--- config.mk ---
export PLATFORM = asap7
export DESIGN_NAME = mod3_req_scheduler
export DESIGN_NICKNAME = d
export VERILOG_FILES = /design/src/rtl/mod3_req_scheduler.sv
export SDC_FILE = /design/constraint.sdc
export NUM_CORES = 1
export LEC_CHECK = 0
export BUFFER_PORTS_ARGS = -buffer_cell BUFx2_ASAP7_75t_R
export CORE_AREA = 0.5 0.5 8.7 8.9
export CORNER = TC
export CTS_CLUSTER_DIAMETER = 5
export CTS_CLUSTER_SIZE = 30
export DETAILED_ROUTE_END_ITERATION = 8
export DIE_AREA = 0 0 9.2 9.4
export PLACE_DENSITY = 0.71
export RECOVER_POWER = 25
export SYNTH_ARGS = -nofsm -noshare
export SYNTH_HDL_FRONTEND = slang
export SYNTH_SLANG_ARGS = --single-unit
--- constraint.sdc ---
# times in ps, capacitances in fF
create_clock -name clock -period 484 [get_ports clock]
set_input_delay 48.4 -clock clock [delete_from_list [all_inputs] [get_ports clock]]
set_output_delay 48.4 -clock clock [all_outputs]
set_load 5 [all_outputs]
--- src/rtl/mod3_req_scheduler.sv ---
// ---------------------------------------------------------------------------
// mod3_req_scheduler
//
// Shares one bit-serial mod-3 residue engine between NREQ requesters. A
// round-robin arbiter picks one valid requester while idle, captures its
// WIDTH-bit operand and shifts it MSB-first through the residue engine, one
// bit every TICK_DIV clocks. The verdict (divisible by 3), the residue and the
// requester index are then presented on a valid/ready result port.
//
// Ports:
//   clock        system clock, rising edge
//   reset        asynchronous, active-high; aborts any operation in flight
//   req_valid    [NREQ]        per-requester operand valid
//   req_data     [NREQ*WIDTH]  operands, requester i at [i*WIDTH +: WIDTH]
//   req_ready    [NREQ]        one-hot accept, only ever high while idle
//   res_valid    result available, held until accepted
//   res_ready    consumer accepts result
//   res_div3     1 when operand mod 3 == 0
//   res_residue  operand mod 3 (0..2)
//   res_id       [IDW] index of the requester that supplied the operand
//   busy         high whenever the engine is not idle
// ---------------------------------------------------------------------------
module mod3_req_scheduler #(
  parameter int NREQ     = 4,
  parameter int WIDTH    = 8,
  parameter int TICK_DIV = 4,
  parameter int IDW      = 2
) (
  input  logic                  clock,
  input  logic                  reset,
  input  logic [NREQ-1:0]       req_valid,
  input  logic [NREQ*WIDTH-1:0] req_data,
  output logic [NREQ-1:0]       req_ready,
  output logic                  res_valid,
  input  logic                  res_ready,
  output logic                  res_div3,
  output logic [1:0]            res_residue,
  output logic [IDW-1:0]        res_id,
  output logic                  busy
);

  localparam int TCW = (TICK_DIV > 1) ? $clog2(TICK_DIV) : 1;
  localparam int BCW = $clog2(WIDTH + 1);
  localparam logic [TCW-1:0] TICK_LAST = TCW'(TICK_DIV - 1);
  localparam logic [BCW-1:0] BITS_INIT = BCW'(WIDTH);

  typedef enum logic [1:0] {S_IDLE, S_SHIFT, S_REPORT} state_t;

  state_t           r_state;
  state_t           w_state_next;
  logic [IDW-1:0]   r_ptr;
  logic [1:0]       r_residue;
  logic [TCW-1:0]   r_tick;
  logic [BCW-1:0]   r_bits;
  logic [WIDTH-1:0] r_shift;
  logic             r_res_valid;
  logic             r_res_div3;
  logic [1:0]       r_res_residue;
  logic [IDW-1:0]   r_res_id;

  logic [2*NREQ-1:0] w_valid2;
  logic [NREQ-1:0]   w_rot;
  logic              w_found;
  logic [IDW-1:0]    w_grant;
  logic [IDW:0]      w_sum;
  logic [IDW:0]      w_pn;
  logic [IDW-1:0]    w_ptr_next;
  logic [WIDTH-1:0]  w_data;
  logic              w_tick_last;
  logic              w_last_bit;
  logic [1:0]        w_res_next;

  // Round-robin search: rotate the valid vector so bit k is requester
  // (ptr+k) mod NREQ, take the lowest set bit, then map back to an index.
  always_comb begin
    w_valid2 = {req_valid, req_valid};
    w_rot    = NREQ'(w_valid2 >> r_ptr);
    w_found  = 1'b0;
    w_grant  = '0;
    w_sum    = '0;
    for (int k = 0; k < NREQ; k++) begin
      if (!w_found && w_rot[k]) begin
        w_found = 1'b1;
        w_sum   = {1'b0, r_ptr} + (IDW+1)'(k);
        if (w_sum >= (IDW+1)'(NREQ)) begin
          w_sum = w_sum - (IDW+1)'(NREQ);
        end
        w_grant = w_sum[IDW-1:0];
      end
    end
  end

  // Pointer moves to the requester after the one granted, with wrap.
  always_comb begin
    w_pn = {1'b0, w_grant} + (IDW+1)'(1);
    if (w_pn >= (IDW+1)'(NREQ)) begin
      w_ptr_next = '0;
    end else begin
      w_ptr_next = w_pn[IDW-1:0];
    end
  end

  always_comb begin
    w_data = '0;
    for (int k = 0; k < NREQ; k++) begin
      if (w_grant == IDW'(k)) begin
        w_data = req_data[k*WIDTH +: WIDTH];
      end
    end
  end

  genvar gi;
  generate
    for (gi = 0; gi < NREQ; gi++) begin : g_ready
      assign req_ready[gi] = ~reset & (r_state == S_IDLE) & w_found &
                             (w_grant == IDW'(gi));
    end
  endgenerate

  assign w_tick_last = (r_tick == TICK_LAST);
  assign w_last_bit  = w_tick_last && (r_bits == BCW'(1));

  // Residue step r' = (2r + b) mod 3; the register can never reach 3.
  always_comb begin
    case ({r_residue, r_shift[WIDTH-1]})
      3'b000:  w_res_next = 2'd0;
      3'b001:  w_res_next = 2'd1;
      3'b010:  w_res_next = 2'd2;
      3'b011:  w_res_next = 2'd0;
      3'b100:  w_res_next = 2'd1;
      3'b101:  w_res_next = 2'd2;
      default: w_res_next = 2'd0;
    endcase
  end

  always_ff @(posedge clock or posedge reset) begin
    if (reset) begin
      r_state <= S_IDLE;
    end else begin
      r_state <= w_state_next;
    end
  end

  always_comb begin
    w_state_next = r_state;
    case (r_state)
      S_IDLE:   if (w_found) w_state_next = S_SHIFT;
      S_SHIFT:  if (w_last_bit) w_state_next = S_REPORT;
      S_REPORT: if (res_ready) w_state_next = S_IDLE;
      default:  w_state_next = S_IDLE;
    endcase
  end

  always_ff @(posedge clock or posedge reset) begin
    if (reset) begin
      r_ptr         <= '0;
      r_residue     <= '0;
      r_tick        <= '0;
      r_bits        <= '0;
      r_shift       <= '0;
      r_res_valid   <= 1'b0;
      r_res_div3    <= 1'b0;
      r_res_residue <= '0;
      r_res_id      <= '0;
    end else begin
      case (r_state)
        S_IDLE: begin
          if (w_found) begin
            r_shift   <= w_data;
            r_bits    <= BITS_INIT;
            r_residue <= '0;
            r_tick    <= '0;
            r_res_id  <= w_grant;
            r_ptr     <= w_ptr_next;
          end
        end
        S_SHIFT: begin
          r_tick <= w_tick_last ? '0 : r_tick + TCW'(1);
          if (w_tick_last) begin
            r_residue <= w_res_next;
            r_shift   <= r_shift << 1;
            r_bits    <= r_bits - BCW'(1);
            if (r_bits == BCW'(1)) begin
              r_res_valid   <= 1'b1;
              r_res_residue <= w_res_next;
              r_res_div3    <= (w_res_next == 2'd0);
            end
          end
        end
        S_REPORT: begin
          if (res_ready) begin
            r_res_valid <= 1'b0;
          end
        end
        default: ;
      endcase
    end
  end

  assign res_valid   = r_res_valid;
  assign res_div3    = r_res_div3;
  assign res_residue = r_res_residue;
  assign res_id      = r_res_id;
  assign busy        = (r_state != S_IDLE);

endmodule

# Word-level counts from Yosys, hierarchy flattened
# Cells that the tools add are included.
dict set report op_classes {
  n_addsub 10
  order_cmp 5
  eq_ne 16
  n_shift 1
  muxes 37
  bitwise_logic 7
  n_reduce_logical 21
}
# cell count
set ops {}
lappend ops {{$mux W8} 6}
lappend ops {{$mux W2} 15}
lappend ops {{$pmux W8 S2} 1}
lappend ops {{$ge A3 B3 Y1 const B} 4}
lappend ops {{$pmux W2 S2} 3}
lappend ops {{$ne A2 B2 Y1 const B} 5}
lappend ops {{$reduce_and A3 Y1} 3}
lappend ops {{$eq A2 B2 Y1 const B} 4}
lappend ops {{$mux W4} 2}
lappend ops {{$pmux W4 S2} 1}
lappend ops {{$shr A8 B2 Y4} 1}
lappend ops {{$sub A2 B1 Y2 const B} 4}
lappend ops {{$mux W1} 7}
lappend ops {{$add A2 B1 Y3 const B} 2}
lappend ops {{$add A2 B2 Y3 const B} 2}
lappend ops {{$and A1 B1 Y1} 6}
lappend ops {{$eq A3 B3 Y1 const B} 2}
lappend ops {{$logic_not A2 Y1} 3}
lappend ops {{$pmux W2 S3} 1}
lappend ops {{$reduce_bool A2 Y1} 3}
lappend ops {{$eq A2 B1 Y1 const B} 2}
lappend ops {{$eq A4 B1 Y1 const B} 1}
lappend ops {{$logic_and A1 B1 Y1} 4}
lappend ops {{$reduce_and A2 Y1} 2}
lappend ops {{other kinds (10)} 13}
dict set report word_totals {
  reg_bits 26
  in_bits 39
  out_inout_bits 11
  elab_cells 107
}

# Logic depth before layout (Yosys ltp)
# Gate-level depths: netlist of the first run.
dict set report depth {
  depth_word 18
  depth_mapped 7
  depth_no_buf 5
}

# Worst setup path before layout of the first run
# Ideal clock, no wire load.
dict set report synth_path {
  path_type {register -> output}
  from {reg r_ptr[0]}
  to {out req_ready[0]}
  arrival_ps 223.3
  required_ps 435.6
  slack_ps 212.3
  path_stages_with_launch 7
  n_path_buf 2
  path_cell_list {DFFASRHQNx1 > BUFx6f > AND3x1 > AO221x1 > AO21x2 > BUFx4f > AND3x1}
}
dict set report synth_via {
  elab_chain_len 13
  elab_cells_between_ends 33
  classes_between {add/sub (7); order compare (4); shift (1); mux (12); bitwise (2); reduce/logical (7)}
}
# item line_no
set synth_lines {}
lappend synth_lines {{start: declaration} 51} ;# logic [IDW-1:0] r_ptr;
lappend synth_lines {{start signal: assignment} 174} ;# r_ptr <= w_ptr_next;
lappend synth_lines {{parallel branches: the longest is 12 deep, another holds $add A2 B1 Y3} -}
lappend synth_lines {{$and A1 B1 Y1 *} 115} ;# assign req_ready[gi] = ~reset & (r_state == S_IDLE) & w_found &
lappend synth_lines {{end: declaration} 33} ;# output logic [NREQ-1:0] req_ready,
# Every way passes the cells marked *.

# Final worst setup path of the first run
dict set report layout_path {
  from {reg r_state[1]}
  to {out req_ready[0]}
}
dict set report layout_via {
  elab_chain_len 4
}
# item line_no
set layout_lines {}
lappend layout_lines {{start: declaration} 49} ;# state_t r_state;
lappend layout_lines {{start signal: assignment} 140} ;# r_state <= w_state_next;
lappend layout_lines {{$logic_not A2 Y1} 115}
lappend layout_lines {{$and A1 B1 Y1 (3 in a row)} 115}
# No other way between the ends.

==> results of run 1 <==
registers in the layout (all words and copies together) (netlist names):
name	cells
r_shift	8
r_bits	4
r_ptr	2
r_residue	2
r_state	2
r_tick	2
res_id	2
res_residue	2
res_div3	1
res_valid	1
path summary, 6_finish.rpt:
path / from / end / cells past startpoint
setup / recovery: r_state[1] / req_ready[0] / 4
hold / removal: res_ready / r_state[1] / 3
setup reg to reg: r_state[1] / r_shift[4] / 3
hold reg to reg: res_residue[1] / res_residue[1] / 1
max in group asynchronous: reset / res_residue[1] / 3
min in group asynchronous: reset / r_ptr[1] / 3
layout by cell type (no fill, tap or decap), types with 2 or more instances in the layout:
cell,count
NAND2x1,10
OR3x1,5
BUFx2,53
NOR3x1,2
OA31x2,7
TIEHIx1,26
NAND2x2,2
NOR2x1,3
OA211x2,20
AND3x1,16
XNOR2x1,2
AOI21x1,10
INVx2,2
OA21x2,15
AOI221x1,2
AND5x1,2
AO21x1,17
DFFASRHQNx1,26
AO31x2,3
INVx1,18
OAI21x1,3
AND2x2,6
AND4x1,7
AO21x2,2
metal layers:
metal	share of wire	vias up	GRT usage
M1	-	861	-
M2	0.40	1176	0.171
M3	0.49	132	0.156
M4	0.083	17	0.0201
M5	0.026	0	0.0184
M6	0	0	0
M7	0	-	0
power groups by stage:
stage          Sequential [mW]  Clock (mW)  Combinational [mW]
3_3_place_gp             0.140           0               0.235
6_report                 0.138      0.0242               0.236
3_5_place_dp             0.140           0               0.237
2_1_floorplan            0.123           0               0.236
5_1_grt                  0.140      0.0258               0.248
4_1_cts                  0.137      0.0245               0.237
cell families (layout without fill, tap and decap cells):
logic type | Yosys count | count (layout) | synth area share
AO/OA/AOI/OAI | 84 | 84 | 0.360
XOR/XNOR | 4 | 4 | 0.0232
buffers and inverters | 33 | 73 | 0.0760
flip-flops | 26 | 26 | 0.340
other | 1 | 26 | 0.00151
AND/OR/NAND/NOR | 58 | 58 | 0.199
critical path: stages, from the launching register on:
cell and delay (ps):
DFFASRHQNx1 133, AND3x1 59, AND2x2 33, AND3x1 27, BUFx2 28
cell type report:
type                       instances  area (µm²)
multi-input combinational        146        16.9
tie                               26        1.14
sequential                        26        9.86
tap                               60        1.75
timing repair buffer              50        3.65
fill                             378        31.7
clock buffer                       3       0.219
inverter                          20       0.904
==> flow_summary.json, run 1 <==
{
  "cts_tree": "built",
  "net-switching-power_mw": 0.170,
  "end_kind": "output pin",
  "crit_arrival_ps": 333,
  "worstSkewPairLatency_ps": 49,
  "antennaDiodeCount": 0,
  "numCtsBuffers": 3,
  "tns_ps": 0,
  "syn2layout_area_growth_pct": 18.7,
  "final_area_um2": 34.4,
  "grt_max_degree": 28,
  "ys.flop_type": "DFFASRHQNx1",
  "p_int_mw": 0.228,
  "switching_share": 0.428,
  "p_seq_frac": 0.346,
  "synthArstFlopShare": 1.00,
  "dp_cells": 328,
  "regToRegSetupSlack_ps": 187,
  "drtIter0Drc": 66,
  "yosys.cell_count.top_type": "DFFASRHQNx1",
  "power.total_mw": 0.398,
  "place_area_um2": 34.2,
  "combPwrFrac": 0.593,
  "max_slew_margin": 0.497,
  "hold_class": "in -> reg",
  "clockPowerShare": 0.061,
  "ir_worst_vdd_mv": 2.50,
  "viasPerCell": 6.60,
  "final_core_util": 0.520,
  "cp.required_ps": 436,
  "die_h_um": 9.40,
  "holdWs_ps": 14.1,
  "nNetsFinal": 312,
  "ys_seq_area_frac": 0.340,
  "io_pins": 50,
  "cts.sinks": 26,
  "grt_pass1_vias": 2074,
  "grt_usage": 0.0754,
  "fp.coreArea_um2": 66.0,
  "hold_viol": 0,
  "gp_congestion": 0.566,
  "die_area_um2": 86.5,
  "synth.area.top_cells": "DFFASRHQNx1 34%, OA211x2 8.1%, OA21x2 5.3%",
  "drive_above_1_share": 0.428,
  "outcome": "finished clean",
  "dr_wl_m3_um": 249,
  "postCtsHoldBufs": 0,
  "overflow": 0,
  "initial_core_util": 0.438,
  "clock-root-buffer": "BUFx2",
  "rsz0062_at_grt": "no",
  "post-place-ws_ps": 169,
  "wl_m2_um": 203,
  "slew_violations": 0,
  "drv_cap": 0,
  "p_leak_nw": 23.1,
  "yosysWarnings": 1,
  "synth_commonest_cells": "26 x DFFASRHQNx1, 20 x OA211x2, 18 x INVx1, 17 x AO21x1, 16 x AND3x1",
  "setup_ws_ps": 102,
  "fin_crit_ps": 382,
  "yosys.area.top_type_share": 0.340,
  "cts.repair.resized": 0,
  "io_buffers": 49,
  "path_class": "reg -> out",
  "worst_slew_pin_slew_ps": 161,
  "drc": 0,
  "clockBufferDepth": 2,
  "vias": 2186,
  "postCtsSetupRepairBufs": 0,
  "synthCells": 206,
  "path_clk_slew_ps": 41,
  "wl_per_cell_um": 1.53,
  "clock-skew-final_ps": 4.51,
  "powerDensity_mw_per_mm2": 11600,
  "finalSetupViolations": 0,
  "synth.distinct_cells": 39,
  "synth_area_um2": 29.0,
  "synth_area_leader_cell": "DFFASRHQNx1",
  "ant_nets": 0,
  "grt_pass1_wl_um": 878,
  "start_kind": "register",
  "die_width_um": 9.20,
  "rows": 30,
  "first_pass_iters": 3,
  "fmaxAchievable_mhz": 2620,
  "drt_wl_total_um": 507,
  "dp_hpwl_um": 414,
  "cts-htree-levels": 1,
  "cp_max_fo": 19,
  "wl_m4_um": 42,
  "finalCritPeriodShare": 0.789,
  "ys_seq_elements": 26,
  "final_cells": 331,
  "syn-mean-instance-area_um2": 0.141
}
Power figures use the tool's default switching activity.
==> run 2, diff against run 1 <==
Settings changed: PLACE_DENSITY 0.71 to 0.74.
Clock period 484 ps to 320 ps, I/O delays scaled along.
==> run 2 against run 1 <==
Effect of this change: count of clock-buffer cells in the layout is 1 higher; critical path type unchanged; cell count grew 7.6%; sequential share of layout area down 1.9 points.
==> flow_summary.json, run 2 (same netlist as run 1, synthesis figures left out) <==
{
  "outcome": "finished clean",
  "path_clk_slew_ps": 44,
  "p_leak_nw": 26.8,
  "place_area_um2": 34.5,
  "cts_tree": "built",
  "slowest_stage": "DFFASRHQNx1",
  "max_slew_margin": 0.642,
  "ant_nets": 0,
  "hold_viol": 0,
  "fp.coreArea_um2": 66.0,
  "die_area_um2": 86.5,
  "overflow": 0,
  "final_core_util": 0.558,
  "initial_core_util": 0.438,
  "seqCellArea_um2": 9.86,
  "multi_input_area_um2": 17.0,
  "numCtsBuffers": 3,
  "cts-htree-levels": 1,
  "critPathBufInv": 2,
  "cpMostUsedCell": "BUFx3",
  "io_buffers": 49,
  "start_kind": "register",
  "most-common-layout-cells": "51 x BUFx2, 26 x BUFx3, 26 x DFFASRHQNx1, 26 x TIEHIx1, 20 x OA211x2",
  "final_common_cell": "BUFx2",
  "cp_max_fo": 5,
  "tns_ps": 0,
  "die_width_um": 9.20,
  "fin_crit_ps": 313,
  "dp_hpwl_um": 426,
  "dr_wl_m3_um": 285,
  "rsz0062_at_grt": "no",
  "syn2layout_area_growth_pct": 27.2,
  "power.total_mw": 0.666,
  "drtIter0Drc": 11,
  "gp_congestion": 0.550,
  "crit_arrival_ps": 281,
  "clock-root-buffer": "BUFx2",
  "path_cells": "BUFx3 > AO21x1 > NAND2x1 > AND3x4 > AND2x2 > BUFx3",
  "n_fill_cell": 362,
  "wl_m4_um": 46,
  "drv_cap": 0,
  "path_class": "reg -> out",
  "min-delay-start": "req_data[4]",
  "top_register": "r_shift",
  "largest_reg_flops": 8,
  "clockBufferDepth": 2,
  "rows": 30,
  "cts.sinks": 26,
  "powerDensity_mw_per_mm2": 18100,
  "drc": 0,
  "cp.required_ps": 288,
  "io_pins": 50,
  "final_area_um2": 36.8,
  "critPathTopFamily": "flip-flops",
  "grt_pass1_vias": 2090,
  "die_h_um": 9.40,
  "holdWs_ps": 10.2,
  "grt_pass1_wl_um": 901,
  "fmaxAchievable_mhz": 3190,
  "hold_class": "in -> reg",
  "finalCritPeriodShare": 0.979,
  "r2r_start": "r_ptr[1]",
  "drive_above_1_share": 0.483,
  "ir_worst_vdd_mv": 3.80,
  "max_stage_delay_ps": 86,
  "setup_ws_ps": 6.61,
  "wl_m2_um": 215,
  "viasPerCell": 6.47,
  "worstSetupStartpoint": "r_ptr[1]",
  "wl_per_cell_um": 1.57,
  "top_regs": "r_shift x8, r_bits x4",
  "antennaDiodeCount": 0,
  "worst_slew_pin_slew_ps": 115,
  "dp_cells": 332,
  "first_pass_iters": 3,
  "nNetsFinal": 336,
  "grt_max_degree": 27,
  "clock-skew-final_ps": 5.28,
  "drt_wl_total_um": 560,
  "post-place-ws_ps": 37.0,
  "vias": 2304,
  "slew_violations": 0,
  "final_cells": 356,
  "finalSetupViolations": 0,
  "grt_usage": 0.0795,
  "worstSkewPairLatency_ps": 51,
  "end_kind": "output pin"
}
-- run 2: area by class of cell --
type                       instances  area share
multi-input combinational        146       0.462
tie                               26      0.0309
sequential                        26       0.268
inverter                          20      0.0245
clock buffer                       4      0.0107
timing repair buffer              74       0.157
tap                               60      0.0475
-- run 2: final timing paths --
check	end	slack, ps	cells after the start
worst min-delay path	r_shift[4]	10	3
worst max-delay path	req_ready[3]	7	6
min in group asynchronous	r_ptr[1]	17	3
worst max register to register	r_shift[2]	40	7
max in group asynchronous	r_residue[1]	270	3
worst min register to register	res_residue[1]	55	1
-- run 2: power by group --
part / leakage [nW] / internal (mW) / switching [mW] / total [mW]
registers: 4.57 / 0.154 / 0.0469 / 0.201
clock network: 0.443 / 0.0202 / 0.0285 / 0.0487
logic: 21.8 / 0.219 / 0.197 / 0.416
total: 26.8 / 0.393 / 0.273 / 0.666
-- run 2: worst register-to-register path: cells and delay by family, from the launching register on --
| kind | cells | stage delay [ps] |
|---|---|---|
| AOI/OAI and AO/OA | 4 | 92 |
| DFF | 1 | 86 |
| buffers and inverters | 2 | 57 |
| and+or+nand+nor | 1 | 29 |
-- run 2: what timing repair did --
item	CTS	global route
endpoints found under the hold margin	2	0
gates resized for setup	2	4
endpoints found under the setup margin	4	4
setup buffers	10	9
hold buffers	1	0
pin swaps	0	1
-- run 2: metal layers --
metal / vias to the layer above / GRT usage / share of wire
M1: 911 / - / -
M2: 1240 / 0.178 / 0.38
M3: 130 / 0.168 / 0.51
M4: 23 / 0.0219 / 0.082
M5: 0 / 0.0174 / 0.020
M6: 0 / 0 / 0
M7: - / 0 / 0
==> run 3, diff against run 2 <==
Settings changed: RECOVER_POWER 25 to 100.
==> run 3 against run 2 <==
Effect of this change: via count did not move; clock skew barely moved; largest cell class unchanged; clock power barely moved; worst hold slack got worse by 0.077 ps; utilization fell by 0.40 points; critical path depth did not move; cell count did not move; die area did not move; critical path type unchanged; fmax barely moved; global-route usage did not move.
==> flow_summary.json, run 3 (same netlist as run 1, synthesis figures left out) <==
{
  "outcome": "finished clean",
  "ir_worst_vdd_mv": 3.73,
  "grtUsagem4": 0.0219,
  "io_pins": 50,
  "grt_usage": 0.0795,
  "end_kind": "output pin",
  "worst_slew_pin_slew_ps": 149,
  "cpMostUsedCell": "BUFx3",
  "slew_violations": 0,
  "clock-root-buffer": "BUFx2",
  "p_leak_nw": 26.4,
  "viasPerCell": 6.47,
  "slowest_stage": "DFFASRHQNx1",
  "drv_cap": 0,
  "crit_arrival_ps": 281,
  "cp.required_ps": 288,
  "drc": 0,
  "fp.coreArea_um2": 66.0,
  "critPathTopFamily": "flip-flops",
  "whs_path_depth": 3,
  "path_cells": "BUFx3 > AO21x1 > NAND2x1 > AND3x4 > AND2x2 > BUFx3",
  "path_clk_slew_ps": 44,
  "clock-skew-final_ps": 5.28,
  "drive_above_1_share": 0.470,
  "vias": 2304,
  "die_h_um": 9.40,
  "antennaDiodeCount": 0,
  "numCtsBuffers": 3,
  "first_pass_iters": 3,
  "top_regs": "r_shift x8, r_bits x4",
  "cts.sinks": 26,
  "die_area_um2": 86.5,
  "final_core_util": 0.554,
  "max_slew_margin": 0.534,
  "finalCritPeriodShare": 0.979,
  "cp_max_fo": 5,
  "m2_usage": 0.178,
  "dp_cells": 332,
  "wl_per_cell_um": 1.57,
  "p_int_mw": 0.390,
  "rsz0062_at_grt": "no",
  "hold-path-endpoint": "r_shift[4]",
  "final_area_um2": 36.6,
  "io_buffers": 49,
  "rows": 30,
  "p_seq_frac": 0.303,
  "powerDensity_mw_per_mm2": 18000,
  "cts-htree-levels": 1,
  "critPathBufInv": 2,
  "grt_max_degree": 27,
  "hold_class": "in -> reg",
  "max_stage_delay_ps": 86,
  "drtIter0Drc": 11,
  "nNetsFinal": 336,
  "die_width_um": 9.20,
  "top_usage_layer": "M2",
  "start_kind": "register",
  "worstSkewPairLatency_ps": 51,
  "ant_nets": 0,
  "rr_worst_depth": 7,
  "initial_core_util": 0.438,
  "gp_congestion": 0.550,
  "most-common-layout-cells": "54 x BUFx2, 26 x DFFASRHQNx1, 26 x TIEHIx1, 23 x BUFx3, 20 x OA211x2",
  "fmaxAchievable_mhz": 3190,
  "clockPowerShare": 0.074,
  "overflow": 0,
  "grt_pass1_wl_um": 901,
  "min-delay-start": "req_data[4]",
  "r2r-end": "r_shift[2]",
  "path_depth": 6,
  "place_area_um2": 34.5,
  "syn2layout_area_growth_pct": 26.3,
  "final_common_cell": "BUFx2",
  "path_class": "reg -> out",
  "grt_pass1_vias": 2090,
  "clockBufferDepth": 2,
  "hold_viol": 0,
  "finalSetupViolations": 0,
  "largest_reg_flops": 8,
  "dp_hpwl_um": 426,
  "switching_share": 0.409,
  "top_register": "r_shift",
  "regToRegSetupSlack_ps": 34,
  "r2r_start": "r_ptr[1]",
  "gr-usage-m3": 0.168,
  "net-switching-power_mw": 0.270,
  "combPwrFrac": 0.623,
  "drt_wl_total_um": 560,
  "cts_tree": "built",
  "fin_crit_ps": 313,
  "final_cells": 356,
  "tns_ps": 0
}
==> run 3: per-layer routing <==
metal | wire (µm) | vias up
M7 | 0 | -
M5 | 11 | 0
M3 | 285 | 133
M2 | 214 | 1236
M1 | - | 912
M4 | 48 | 23
M6 | 0 | 0
==> run 3: worst max-delay path by stage <==
stage | from | to | slack [ps]
after floorplan | r_ptr[0] | req_ready[0] | 65
after global placement | r_ptr[0] | req_ready[2] | 42
after detailed placement | r_ptr[0] | req_ready[2] | 37
after CTS | r_ptr[1] | req_ready[0] | 0.05
after global routing | r_ptr[1] | req_ready[3] | 0.1
final | r_ptr[1] | req_ready[3] | 7
==> run 3: tightest hold or removal path, cell delays in order <==
cell,delay (ps)
BUFx2,15
AND3x1,14
OA31x2,22
==> run 3: metrics by stage <==
| stage | worst slack [ps] | hold WS, ps | power (mW) |
|---|---|---|---|
| after floorplan | 64.7 | 41.2 | 0.543 |
| after global placement | 41.5 | 58.0 | 0.572 |
| after detailed placement | 37.0 | 58.9 | 0.576 |
| after CTS | 0.0483 | 7.45 | 0.648 |
| after global routing | 0.0984 | 7.41 | 0.685 |
| final | 6.64 | 10.1 | 0.660 |
==> run 3: layout make-up <==
cell class              count  area, µm²
clock buffers               4      0.394
fillers                   363       29.5
inverters                  20      0.904
multi-input cells         146       16.8
flip-flops and latches     26       9.86
well taps                  60       1.75
tie cells                  26       1.14
repair buffers             74       5.73
==> run 3: repair_timing <==
action / CTS / global route
setup buffers: 10 / 9
endpoints found under the hold margin: 2 / 0
endpoints found under the setup margin: 4 / 4
hold buffers: 1 / 0
resized for setup: 2 / 4
pin swaps: 0 / 1
==> run 3: power by group through the flow <==
stage          combinational [mW]  sequential (mW)  clock, mW
6_report                    0.411            0.200     0.0487
4_1_cts                     0.397            0.201     0.0500
5_1_grt                     0.430            0.203     0.0522
3_3_place_gp                0.365            0.207          0
3_5_place_dp                0.367            0.209          0
2_1_floorplan               0.357            0.186          0
